$ cat src/rtl/tawas_rcn_pkg.sv
// Shared definitions for RCN ring endpoints: packet field positions,
// packet width, the responder FSM states and the ring register mux select.
package tawas_rcn_pkg;

    localparam int PKT_W    = 67;

    localparam int VLD_BIT  = 66;
    localparam int RSP_BIT  = 65;
    localparam int WR_BIT   = 64;
    localparam int ID_MSB   = 63;
    localparam int ID_LSB   = 58;
    localparam int SEQ_MSB  = 57;
    localparam int SEQ_LSB  = 56;
    localparam int MASK_MSB = 55;
    localparam int MASK_LSB = 52;
    localparam int ADDR_MSB = 51;
    localparam int ADDR_LSB = 32;
    localparam int DATA_MSB = 31;
    localparam int DATA_LSB = 0;

    // Responder FSM states
    typedef enum logic [1:0] {
        ST_IDLE     = 2'd0,
        ST_ACCESS   = 2'd1,
        ST_CAPTURE  = 2'd2,
        ST_RSP_PEND = 2'd3
    } slave_state_t;

    // What the ring register loads next cycle
    typedef enum logic [1:0] {
        FWD_PASS   = 2'd0,
        FWD_EMPTY  = 2'd1,
        FWD_INSERT = 2'd2
    } fwd_sel_t;

endpackage

$ cat src/rtl/tawas_rcn_fwd.sv
// Single-stage RCN ring register. Each cycle the slot either passes the
// incoming packet through, is emptied (packet consumed locally), or is
// loaded with a packet inserted by the endpoint.
module tawas_rcn_fwd
    import tawas_rcn_pkg::*;
(
    input  logic             clk,
    input  logic             rst,
    input  logic [PKT_W-1:0] ring_in,
    input  fwd_sel_t         sel,
    input  logic [PKT_W-1:0] ins_pkt,
    output logic [PKT_W-1:0] ring_out
);

    logic [PKT_W-1:0] ring_d;
    logic [PKT_W-1:0] ring_q;

    // Choose the next slot content from forward / empty / insert
    always_comb begin
        ring_d = ring_in;
        case (sel)
            FWD_PASS:   ring_d = ring_in;
            FWD_EMPTY:  ring_d = '0;
            FWD_INSERT: ring_d = ins_pkt;
            default:    ring_d = ring_in;
        endcase
    end

    // Ring slot register, cleared by the active-low async reset
    always_ff @(posedge clk or negedge rst) begin
        if (!rst) begin
            ring_q <= '0;
        end else begin
            ring_q <= ring_d;
        end
    end

    assign ring_out = ring_q;

endmodule

$ cat src/rtl/tawas_rcn_slave.sv
// RCN ring responder. Claims request packets whose word address hits the
// (ADDR_MASK, ADDR_BASE) window, performs the access on a local SRAM-style
// bus and reinserts a response into the first empty ring slot. Only one
// access is outstanding; hits arriving while busy circulate and retry.
// Optional build macro TAWAS_RCN_SLAVE_ACK_EN adds an ack input that
// stretches the local access until the target completes.
module tawas_rcn_slave
    import tawas_rcn_pkg::*;
#(
    parameter logic [19:0] ADDR_MASK = 20'hF_0000,
    parameter logic [19:0] ADDR_BASE = 20'h1_0000
) (
    input  logic             clk,
    input  logic             rst,
    input  logic [PKT_W-1:0] rcn_in,
    output logic [PKT_W-1:0] rcn_out,
    output logic             cs,
    output logic             wr,
    output logic [19:0]      addr,
    output logic [3:0]       mask,
    output logic [31:0]      wdata,
    input  logic [31:0]      rdata
`ifdef TAWAS_RCN_SLAVE_ACK_EN
    ,
    input  logic             ack
`endif
);

    slave_state_t state_d, state_q;
    logic         cs_d, cs_q;
    logic         wr_d, wr_q;
    logic [19:0]  addr_d, addr_q;
    logic [3:0]   mask_d, mask_q;
    logic [31:0]  wdata_d, wdata_q;
    logic [5:0]   id_d, id_q;
    logic [1:0]   seq_d, seq_q;
    logic [31:0]  rsp_data_d, rsp_data_q;

    logic         in_vld;
    logic         in_rsp;
    logic         in_hit;
    logic         claim;
    logic [31:0]  capture_data;
    logic [31:0]  ins_data;
    logic [PKT_W-1:0] ins_pkt;
    fwd_sel_t     fwd_sel;

    assign in_vld = rcn_in[VLD_BIT];
    assign in_rsp = rcn_in[RSP_BIT];
    assign in_hit = (rcn_in[ADDR_MSB:ADDR_LSB] & ADDR_MASK) == ADDR_BASE;
    assign claim  = in_vld && !in_rsp && in_hit && (state_q == ST_IDLE);

    // Reads return target data, writes echo the written word
    assign capture_data = wr_q ? wdata_q : rdata;

    // In CAPTURE the response can go out straight from rdata so the
    // minimum latency is kept; otherwise it comes from the held register
    assign ins_data = (state_q == ST_CAPTURE) ? capture_data : rsp_data_q;
    assign ins_pkt  = {1'b1, 1'b1, wr_q, id_q, seq_q, mask_q, addr_q, ins_data};

    // Claim / access / response FSM and ring slot selection
    always_comb begin
        state_d    = state_q;
        cs_d       = cs_q;
        wr_d       = wr_q;
        addr_d     = addr_q;
        mask_d     = mask_q;
        wdata_d    = wdata_q;
        id_d       = id_q;
        seq_d      = seq_q;
        rsp_data_d = rsp_data_q;
        fwd_sel    = FWD_PASS;

        case (state_q)
            ST_IDLE: begin
                if (claim) begin
                    state_d = ST_ACCESS;
                    cs_d    = 1'b1;
                    wr_d    = rcn_in[WR_BIT];
                    id_d    = rcn_in[ID_MSB:ID_LSB];
                    seq_d   = rcn_in[SEQ_MSB:SEQ_LSB];
                    mask_d  = rcn_in[MASK_MSB:MASK_LSB];
                    addr_d  = rcn_in[ADDR_MSB:ADDR_LSB];
                    wdata_d = rcn_in[DATA_MSB:DATA_LSB];
                    fwd_sel = FWD_EMPTY;
                end
            end
            ST_ACCESS: begin
`ifdef TAWAS_RCN_SLAVE_ACK_EN
                if (ack) begin
                    cs_d       = 1'b0;
                    rsp_data_d = capture_data;
                    state_d    = ST_RSP_PEND;
                end
`else
                cs_d    = 1'b0;
                state_d = ST_CAPTURE;
`endif
            end
            ST_CAPTURE: begin
                if (!in_vld) begin
                    fwd_sel = FWD_INSERT;
                    state_d = ST_IDLE;
                end else begin
                    rsp_data_d = capture_data;
                    state_d    = ST_RSP_PEND;
                end
            end
            ST_RSP_PEND: begin
                if (!in_vld) begin
                    fwd_sel = FWD_INSERT;
                    state_d = ST_IDLE;
                end
            end
            default: state_d = ST_IDLE;
        endcase
    end

    // FSM, local bus outputs and captured header/response registers
    always_ff @(posedge clk or negedge rst) begin
        if (!rst) begin
            state_q    <= ST_IDLE;
            cs_q       <= 1'b0;
            wr_q       <= 1'b0;
            addr_q     <= '0;
            mask_q     <= '0;
            wdata_q    <= '0;
            id_q       <= '0;
            seq_q      <= '0;
            rsp_data_q <= '0;
        end else begin
            state_q    <= state_d;
            cs_q       <= cs_d;
            wr_q       <= wr_d;
            addr_q     <= addr_d;
            mask_q     <= mask_d;
            wdata_q    <= wdata_d;
            id_q       <= id_d;
            seq_q      <= seq_d;
            rsp_data_q <= rsp_data_d;
        end
    end

    tawas_rcn_fwd u_fwd (
        .clk      (clk),
        .rst      (rst),
        .ring_in  (rcn_in),
        .sel      (fwd_sel),
        .ins_pkt  (ins_pkt),
        .ring_out (rcn_out)
    );

    assign cs    = cs_q;
    assign wr    = wr_q;
    assign addr  = addr_q;
    assign mask  = mask_q;
    assign wdata = wdata_q;

endmodule

$ cat config.mk
export PLATFORM = ihp-sg13g2
export DESIGN_NAME = tawas_rcn_slave
export DESIGN_NICKNAME = d
export VERILOG_FILES = /design/src/rtl/tawas_rcn_pkg.sv /design/src/rtl/tawas_rcn_fwd.sv /design/src/rtl/tawas_rcn_slave.sv
export SDC_FILE = /design/constraint.sdc
export NUM_CORES = 1
export LEC_CHECK = 0
export ABC_AREA = 0
export BUFFER_PORTS_ARGS = -buffer_cell sg13g2_buf_2
export CAP_MARGIN = 30
export CORE_MARGIN = 25
export CORE_UTILIZATION = 43
export CTS_CLUSTER_SIZE = 6
export DETAILED_ROUTE_END_ITERATION = 6
export PLACE_DENSITY = 0.69
export SYNTH_ARGS = -nofsm -noshare
export SYNTH_HDL_FRONTEND = slang
export SYNTH_SLANG_ARGS = --single-unit
$ cat constraint.sdc
create_clock -name clk -period 1.81 [get_ports clk]
set_input_delay 0.181 -clock clk [delete_from_list [all_inputs] [get_ports clk]]
set_output_delay 0.181 -clock clk [all_outputs]
set_load 0.005 [all_outputs]
== Yosys cells after proc, flatten, opt, wreduce, memory -nomap -nowiden ==
Index checks and enable logic that the tools add are counted.

* Multipliers: 0
* Shifts and indexed selects: 0
* Mux-type cells: 12
* $add $sub $neg: 0
* Eq/ne operators: 8
* Magnitude comparators: 0
* Bitwise operators: 0
* Divide/modulo/power cells: 0
* Reductions and logical operators: 11

{| class="wikitable"
|+ Operators by type and width
! cell !! count
|-
| 67-bit case mux with 2 select lines || 1
|-
| 32-bit 2-to-1 mux || 2
|-
| 2-bit 2-to-1 mux || 4
|-
| 2-bit case mux with 4 select lines || 1
|-
| 2-bit AND reduction || 4
|-
| 2-bit equality test, second input constant || 3
|-
| 2-bit by 1-bit equality test with 1-bit output, second input constant || 2
|-
| 4-bit by 1-bit equality test with 1-bit output, second input constant || 1
|-
| 2-bit != test, second input constant || 2
|-
| 2-bit case mux with 2 select lines || 1
|-
| 1-bit logical AND || 3
|-
| 2-bit zero test || 1
|-
| 1-bit 2-to-1 mux || 2
|-
| 1-bit case mux with 2 select lines || 1
|-
| 2-bit nonzero test || 1
|-
| 2-bit OR reduction || 1
|-
| 1-bit zero test || 1
|}

* Memories: 0
* Bits in latches: 0
* Output and inout port bits: 125
* Input bits: 101
* Bits in registers: 167
* Logic and storage cells: 41
* RAM bits: 0
* ROM bits: 0

== Depth between registers and ports, before layout ==
Gate-level depths: netlist of the first run.

* Word-level depth: 8
* Gate-level depth with buffers: 8
* Gate-level depth less buffers: 4

== Cells and area by module ==
Synthesis of the first run repeated with hierarchy kept, for this count alone.

* Cell total of the unflattened synthesis: 729
* Area total of the unflattened synthesis: 13784.0 um^2

{| class="wikitable"
|+ Modules (own cells, without submodules)
! module !! sequential area each (um^2) !! area an instance (um^2) !! times used !! cells an instance
|-
| tawas_rcn_slave || 4898.9 || 8495.0 || 1 || 438
|-
| tawas_rcn_fwd || 3282.2 || 5289.0 || 1 || 291
|}

== Least setup slack after synthesis of the first run ==
OpenSTA, ideal clock, no wires.

* Kind: reg2reg
* Start point: register state_q[0]
* End point: register addr_q[13], in the netlist addr[13]
* Path slack: 819 ps
* Arrival time: 873 ps
* Cell stages (with the launch flop): 8
* Library setup time: 118 ps
* Buffers on the path: 4
* Data required time: 1692 ps
* Period minus slack after synthesis: 991 ps
* Path through: dfrbpq_1 > buf_8 > nor4_2 > nand4_1 > buf_4 > buf_16 > buf_8 > mux2_1

* Word-level cells in the longest chain between the ends: 3

{| class="wikitable"
|+ Ends and longest elaborated chain
! item !! RTL line !! source
|-
| start, declared || tawas_rcn_slave.sv:29 || <nowiki>slave_state_t state_d, state_q;</nowiki>
|-
| start signal, assigned || tawas_rcn_slave.sv:132 || <nowiki>state_q <= state_d;</nowiki>
|-
| 2-bit zero test (*) || tawas_rcn_slave.sv:51, tawas_rcn_slave.sv:74 ||
|-
| 1-bit logical AND || tawas_rcn_slave.sv:51 || <nowiki>assign claim = in_vld && !in_rsp && in_hit && (state_q == ST_IDLE);</nowiki>
|-
| 2-bit AND reduction (no source line) (*) || n/a ||
|-
| end signal, assigned || tawas_rcn_slave.sv:135 || <nowiki>addr_q <= addr_d;</nowiki>
|-
| end, declared || tawas_rcn_slave.sv:32 || <nowiki>logic [19:0] addr_d, addr_q;</nowiki>
|}

Every way passes the cells marked *; elsewhere a longest branch is shown, timed or not.
A chain may end at the register's enable or synchronous reset.

== Worst setup path after layout of the first run ==
* Start point: input rcn_in[50]
* End point: register wdata_q[15], in the netlist wdata[15]

* Word-level cells in the longest chain between the ends: 4

{| class="wikitable"
|+ Ends and longest elaborated chain
! item !! RTL line !! source
|-
| start, declared || tawas_rcn_slave.sv:15 || <nowiki>input logic [PKT_W-1:0] rcn_in,</nowiki>
|-
| 4-bit by 1-bit equality test with 1-bit output || tawas_rcn_slave.sv:50 || <nowiki>assign in_hit = (rcn_in[ADDR_MSB:ADDR_LSB] & ADDR_MASK) == ADDR_BASE;</nowiki>
|-
| 1-bit logical AND (2 in series) || tawas_rcn_slave.sv:51 ||
|-
| 2-bit AND reduction (no source line) || n/a ||
|-
| end signal, assigned || tawas_rcn_slave.sv:137 || <nowiki>wdata_q <= wdata_d;</nowiki>
|-
| end, declared || tawas_rcn_slave.sv:34 || <nowiki>logic [31:0] wdata_d, wdata_q;</nowiki>
|}

Every way passes these cells.

==> results of run 1 <==
-- placed cells by master, fill, tap and decap left out --
master                netlist  final
sg13g2_mux2_1             105    105
sg13g2_nor2b_1              2      2
sg13g2_a22oi_1             23     23
sg13g2_and2_1               4      4
sg13g2_dfrbpq_1           167    167
sg13g2_nand2_1              7      7
sg13g2_buf_1               19     94
sg13g2_buf_2               12    234
sg13g2_nand3_1             62     62
sg13g2_nor4_2               1      1
sg13g2_nand2b_1             2      2
sg13g2_nor2_1              32     32
sg13g2_buf_8                2     33
sg13g2_nand2_2              1      1
sg13g2_nand4_1              1      1
sg13g2_a21o_1               1      1
sg13g2_inv_1               55     62
sg13g2_o21ai_1             94     94
sg13g2_buf_16               4     16
sg13g2_dlygate4sd3_1        0     64
-- stage by stage --
step / utilization, % / setup WS, ps / area [um^2] / instances
floorplan: - / 819 / 13100 / 604
global placement: 51.7 / 489 / 15300 / 885
detailed placement: 51.7 / 453 / 15300 / 885
CTS: 60.4 / 431 / 17900 / 1005
global route: 60.4 / 304 / 17900 / 1005
finish: 60.4 / 478 / 17900 / 1005
-- repair_timing --
item / 4_1_cts / 5_1_grt
endpoints found under the setup margin: 0 / 0
endpoints found under the hold margin: 97 / 0
hold buffers: 64 / 0
-- layout make-up --
type                       count  area share [%]
sequential                   167            45.8
multi-input combinational    335            22.3
clock inverter                 7           0.213
timing repair buffer         392            21.6
inverter                      55            1.68
clock buffer                  49            8.42
-- routing by layer --
layer | up-vias | global-route usage (%) | wire length [um]
Metal5 | - | 0 | 2
Metal4 | 2 | 0.240 | 623
Metal3 | 85 | 13.1 | 13900
Metal2 | 2588 | 19.3 | 16300
Metal1 | 3012 | - | -
-- registers in the layout, summed over array words and instances, names as in the netlist --
| name | count |
|---|---|
| addr | 20 |
| id_q | 6 |
| mask | 4 |
| u_fwd.ring_out | 67 |
| rsp_data_q | 32 |
| state_q | 2 |
| seq_q | 2 |
| wdata | 32 |
| cs | 1 |
| wr | 1 |
-- logic make-up after synthesis --
group	Yosys count	synth area share [%]
flip-flops	167	62.5
multiplexers	105	14.6
AND/OR/NAND/NOR	112	7.35
buffers and inverters	102	7.03
AO/OA/AOI/OAI	118	8.52
-- power groups by stage --
| stage | Sequential, mW | Clock (mW) | Combinational, mW |
|---|---|---|---|
| after floorplan | 6.41 | 0 | 0.911 |
| after global placement | 6.46 | 0 | 1.69 |
| after detailed placement | 6.48 | 0 | 1.72 |
| after CTS | 6.45 | 3.84 | 1.82 |
| after global routing | 6.51 | 4.02 | 2.00 |
| final | 6.44 | 3.81 | 1.80 |
-- worst max path at each step --
stage / startpoint / to / slack (ps) / cells past startpoint
floorplan: state_q[0] / addr[13] / 820 / 7
global placement: rcn_in[51] / mask[0] / 490 / 7
detailed placement: rcn_in[51] / wdata[16] / 450 / 7
CTS: state_q[0] / wdata[15] / 430 / 6
global route: state_q[0] / wdata[15] / 300 / 6
finish: rcn_in[50] / wdata[15] / 480 / 8
-- critical path: cells and delay by family --
family,cells,cell delay [ps]
buffers and inverters,5,950
AND/OR/NAND/NOR,2,280
multiplexers,1,160
==> impl_metrics.toml, run 1 <==
[floorplan]
num_io_pins = 226
initial_core_util_pct = 44.3
std_cell_rows = 45
core_um2 = 29600
tap-cell-count = 0
dieHeight_um = 224
die_area_um2 = 50400
dieWidth_um = 224

[logic_synthesis]
seq_area_frac_synth_pct = 62.5
synthesis.instances = 604
synth.yosys.warnings = 1
post_synth_num_cell_types = 20
top_reg_cell_synth = "sg13g2_dfrbpq_1"
ys_seq_elements = 167
ys_top_cells_by_count = "sg13g2_dfrbpq_1 (167), sg13g2_mux2_1 (105), sg13g2_o21ai_1 (94)"
syn_avg_cell_area_um2 = 21.7
yosys-top-cells-area = "sg13g2_dfrbpq_1 (63%), sg13g2_mux2_1 (15%), sg13g2_o21ai_1 (6.5%), sg13g2_nand3_1 (4.3%), sg13g2_inv_1 (2.3%)"
synth_largest_type_area_fraction_pct = 62.5
yosysMostFrequentCell = "sg13g2_dfrbpq_1"
netlist.top_cell.by_area = "sg13g2_dfrbpq_1"
postSynthNetCount = 705
synthesis.area_um2 = 13100

[pwr]
seq_power_share_pct = 53.5
power_frac_clock_pct = 31.6
vdd_drop_max_mv = 7.76
powerDensity_nw_per_um2 = 675
power_report.internal_total_mw = 9.70
total_net_switching_power_mw = 2.34
p_leak_nw = 895
switching_share_pct = 19.4
p_comb_share_pct = 14.9
power_mw = 12.0

[setup_path]
worstSetupStartpointType = "primary input"
worst_setup_path_type = "primary input to flop"
critical-path-max-stage-delay_ps = 360
worstPathArrival_ps = 1580
ff2ff_setup_slack_ps = 490
critical_path.max_fanout = 7
rr_worst_depth = 6
regToRegEndpoint = "wdata[15]"
worst_setup_path_end_kind = "flop"
crit_top_cell = "sg13g2_buf_1"
timing.critical_path.cells = "dlygate4sd3_1, buf_2, nor4_2, nand4_1, buf_1, buf_1, buf_1, mux2_1"
rr_startpoint = "state_q[0]"
worst_path_required_ps = 2060
critical-path-slowest-cell = "sg13g2_dlygate4sd3_1"

[clocking]
worstSkewPairLatency_ps = 370
clock_tree_from_tritoncts = "built"
htree_levels = 5
clock_sink_count = 167
cts.repair_timing.setup_buffer_count = 0
clk_pin_slew_ps = 30
cts_resized = 0
clk_root_buffer_cell = "sg13g2_buf_8"
cts-buffers-inserted = 49
cts-root-to-sink-buffers = 3

[timing]
rsz0062_at_grt = "no"
report.final.hold_viol_count = 0
fin_crit_ps = 1330
fanout_violations = 1
slew_violations = 0
final-setup-viol-count = 0
clock_skew_ps = 12.3
finalSetupTns_ps = 0
maxClockFrequency_ghz = 0.751
post-route-period-util_pct = 73.6
worstMarginPinSlew_ps = 298
slew_headroom_pct = 88.1
hold-worst-slack_ps = 15.4

[flow_run]
cap_violations = 0

[status]
outcome = "finished, violations left"
failed_checks = "max-fanout violations"

[hold_path]
min_to = "u_fwd.ring_out[17]"
hold_path_class = "primary input to flop"
hold-path-cell-count = 3
holdCritStartpoint = "rcn_in[17]"

[grt]
grt_antenna_before_repair = 0
globalRoute.totalOverflow = 0
aggregate_global_route_resource_usage_pct = 8.01
pin_count_of_the_biggest_net_entering_global_routing = 17
grt_first_pass_wirelength_mm = 46.0
via_count_of_the_first_global_routing_pass = 6212

[layout]
n_fill_cell = 1438
layout.nets = 1101
ff_latch_area_um2 = 8180
diodes = 0
area_delta_synth_final_pct = 36.5
multi_input_area_um2 = 3980
layout-drive-gt1-share_pct = 28.4

[drt]
detailroute.via_count = 5687
routed_wl_mm = 30.8
detail_route.wl_per_cell_um = 30.7
avgViaCountPerCell = 5.66
postRouteAntennaNets = 0
drt_initial_violations = 186
detail_route.first_pass.iterations = 4
drc = 0

[place]
detailed_place_hpwl_mm = 24.2
numPortBuffers = 225
routabilityCongestion = 0.572
(Power assumes the default switching activity.)
==> run 2: changes to the inputs <==
--- a/config.mk
+++ b/config.mk
@@ -12,7 +12,7 @@
 export CORE_UTILIZATION = 43
 export CTS_CLUSTER_SIZE = 6
 export DETAILED_ROUTE_END_ITERATION = 6
-export PLACE_DENSITY = 0.69
+export PLACE_DENSITY = 0.72
 export SYNTH_ARGS = -nofsm -noshare
 export SYNTH_HDL_FRONTEND = slang
 export SYNTH_SLANG_ARGS = --single-unit
==> constraint.sdc (replaced) <==
create_clock -name clk -period 1.2 [get_ports clk]
set_input_delay 0.12 -clock clk [delete_from_list [all_inputs] [get_ports clk]]
set_output_delay 0.12 -clock clk [all_outputs]
set_load 0.005 [all_outputs]
==> impl_metrics.toml, run 2 (synthesis gave the netlist of run 1 again) <==
[setup_path]
worst_path_required_ps = 1460
worstPathArrival_ps = 1380
rr_startpoint = "state_q[1]"
worst_setup_path_end_kind = "flop"
worst_setup_path_type = "primary input to flop"
critical_path.max_fanout = 8
ff2ff_setup_slack_ps = 100
worstSetupStartpointType = "primary input"
regToRegEndpoint = "wdata[11]"
rr_worst_depth = 6

[floorplan]
core_um2 = 29600
dieHeight_um = 224
initial_core_util_pct = 44.3
tap-cell-count = 0
std_cell_rows = 45
die_area_um2 = 50400
dieWidth_um = 224
num_io_pins = 226

[drt]
detail_route.first_pass.iterations = 4
avgViaCountPerCell = 5.65
drt_initial_violations = 236
drc = 0
detailroute.via_count = 5751
routed_wl_mm = 30.7
postRouteAntennaNets = 0
detail_route.wl_per_cell_um = 30.2

[place]
numPortBuffers = 225
routabilityCongestion = 0.565
detailed_place_hpwl_mm = 23.4
count_of_placed_standard_cells_including_taps = 893

[clocking]
clock_tree_from_tritoncts = "built"
cts-buffers-inserted = 49
cts-root-to-sink-buffers = 3
worstSkewPairLatency_ps = 380
clk_pin_slew_ps = 30
htree_levels = 5
clk_root_buffer_cell = "sg13g2_buf_8"
clock_sink_count = 167

[timing]
finalSetupTns_ps = 0
worstMarginPinSlew_ps = 233
report.final.hold_viol_count = 0
final-setup-viol-count = 0
clock_skew_ps = 15.0
fanout_violations = 1
fin_crit_ps = 1130
rsz0062_at_grt = "no"
slew_headroom_pct = 90.7
maxClockFrequency_ghz = 0.887
slew_violations = 0
post-route-period-util_pct = 93.9

[pwr]
powerDensity_nw_per_um2 = 1000
p_comb_share_pct = 15.3
p_leak_nw = 883
power_frac_clock_pct = 31.5
seq_power_share_pct = 53.2
switching_share_pct = 19.4
total_net_switching_power_mw = 3.54
vdd_drop_max_mv = 11.0
power_report.internal_total_mw = 14.7

[grt]
grt_antenna_before_repair = 0
grt_first_pass_wirelength_mm = 45.8
pin_count_of_the_biggest_net_entering_global_routing = 17
aggregate_global_route_resource_usage_pct = 7.95
globalRoute.totalOverflow = 0
via_count_of_the_first_global_routing_pass = 6213

[layout]
largest_register_ffs = 67
diodes = 0
fin_cells = 1018
area_delta_synth_final_pct = 39.0
layout_common_cells = "sg13g2_buf_2 (254), sg13g2_dfrbpq_1 (166), sg13g2_mux2_1 (105)"
layout_commonest_cell = "sg13g2_buf_2"
layout.nets = 1114
layout-drive-gt1-share_pct = 31.8

[hold_path]
hold_path_class = "primary input to asynchronous set/reset pin"

[status]
failed_checks = "max-fanout violations"
outcome = "finished, violations left"

[flow_run]
cap_violations = 0
-- run 2: cell count changes in the layout (fill, tap and decap cells not counted) --
| cell | before | now |
|---|---|---|
| sg13g2_buf_8 | 33 | 37 |
| sg13g2_dfrbpq_1 | 167 | 166 |
| sg13g2_buf_2 | 234 | 254 |
| sg13g2_dlygate4sd3_1 | 64 | 67 |
| sg13g2_buf_1 | 94 | 66 |
| sg13g2_buf_4 | 0 | 14 |
| sg13g2_dfrbpq_2 | 0 | 1 |
-- run 2: power by group through the flow --
stage,logic (mW),registers (mW),clock network [mW]
2_1_floorplan,1.37,9.67,0
3_3_place_gp,2.61,9.74,0
3_5_place_dp,2.67,9.76,0
4_1_cts,2.81,9.71,5.82
5_1_grt,3.08,9.81,6.09
6_report,2.79,9.71,5.75
-- run 2: layout make-up --
type | count | area, um^2
repair buffers | 405 | 4170
multi-input cells | 335 | 3980
flip-flops and latches | 167 | 8180
inverters | 55 | 299
fillers | 1407 | 11400
clock buffers | 49 | 1500
clock inverters | 7 | 38.1
-- run 2: worst max path at each step --
stage                     depth (start not counted)        from                 end
after floorplan                                   7  state_q[0]            addr[13]
after CTS                                         8  rcn_in[51]           wdata[11]
after global placement                            7  rcn_in[51]           wdata[12]
final                                             8  rcn_in[50]           wdata[11]
after global routing                              8  rcn_in[50]  u_fwd.ring_out[54]
after detailed placement                          7  rcn_in[51]            wdata[6]
-- run 2: what timing repair did --
action,in CTS,in global routing
setup buffers,0,2
hold endpoints to repair,130,0
hold buffers,67,0
resized for setup,0,3
setup endpoints to repair,0,31
-- run 2: routing by layer --
metal | wire [um] | vias up | track usage [%] | share of wire (%)
Metal4 | 289 | 0 | 0 | 0.94
Metal3 | 13900 | 62 | 13.0 | 45
Metal2 | 16500 | 2644 | 19.5 | 54
Metal1 | - | 3045 | - | -
Metal5 | 0 | - | 0 | 0
-- run 2: critical path, cell delays in order --
cell and delay [ps]:
sg13g2_dlygate4sd3_1 370, sg13g2_buf_2 90, sg13g2_nor4_2 130, sg13g2_nand4_1 160
sg13g2_buf_4 140, sg13g2_buf_4 100, sg13g2_buf_2 120, sg13g2_mux2_1 140
-- run 2: per-stage QoR --
step	instance area [um^2]	util [%]	power, mW	hold WS, ps	worst slack (ps)
floorplan	13100	-	11.0	217	209
global route	18200	61.5	19.0	4.41	1.55
finish	18200	61.5	18.2	43.3	72.7
detailed placement	15500	52.5	12.4	279	46.1
CTS	18200	61.4	18.3	35.3	49.3
global placement	15500	52.5	12.3	273	88.7
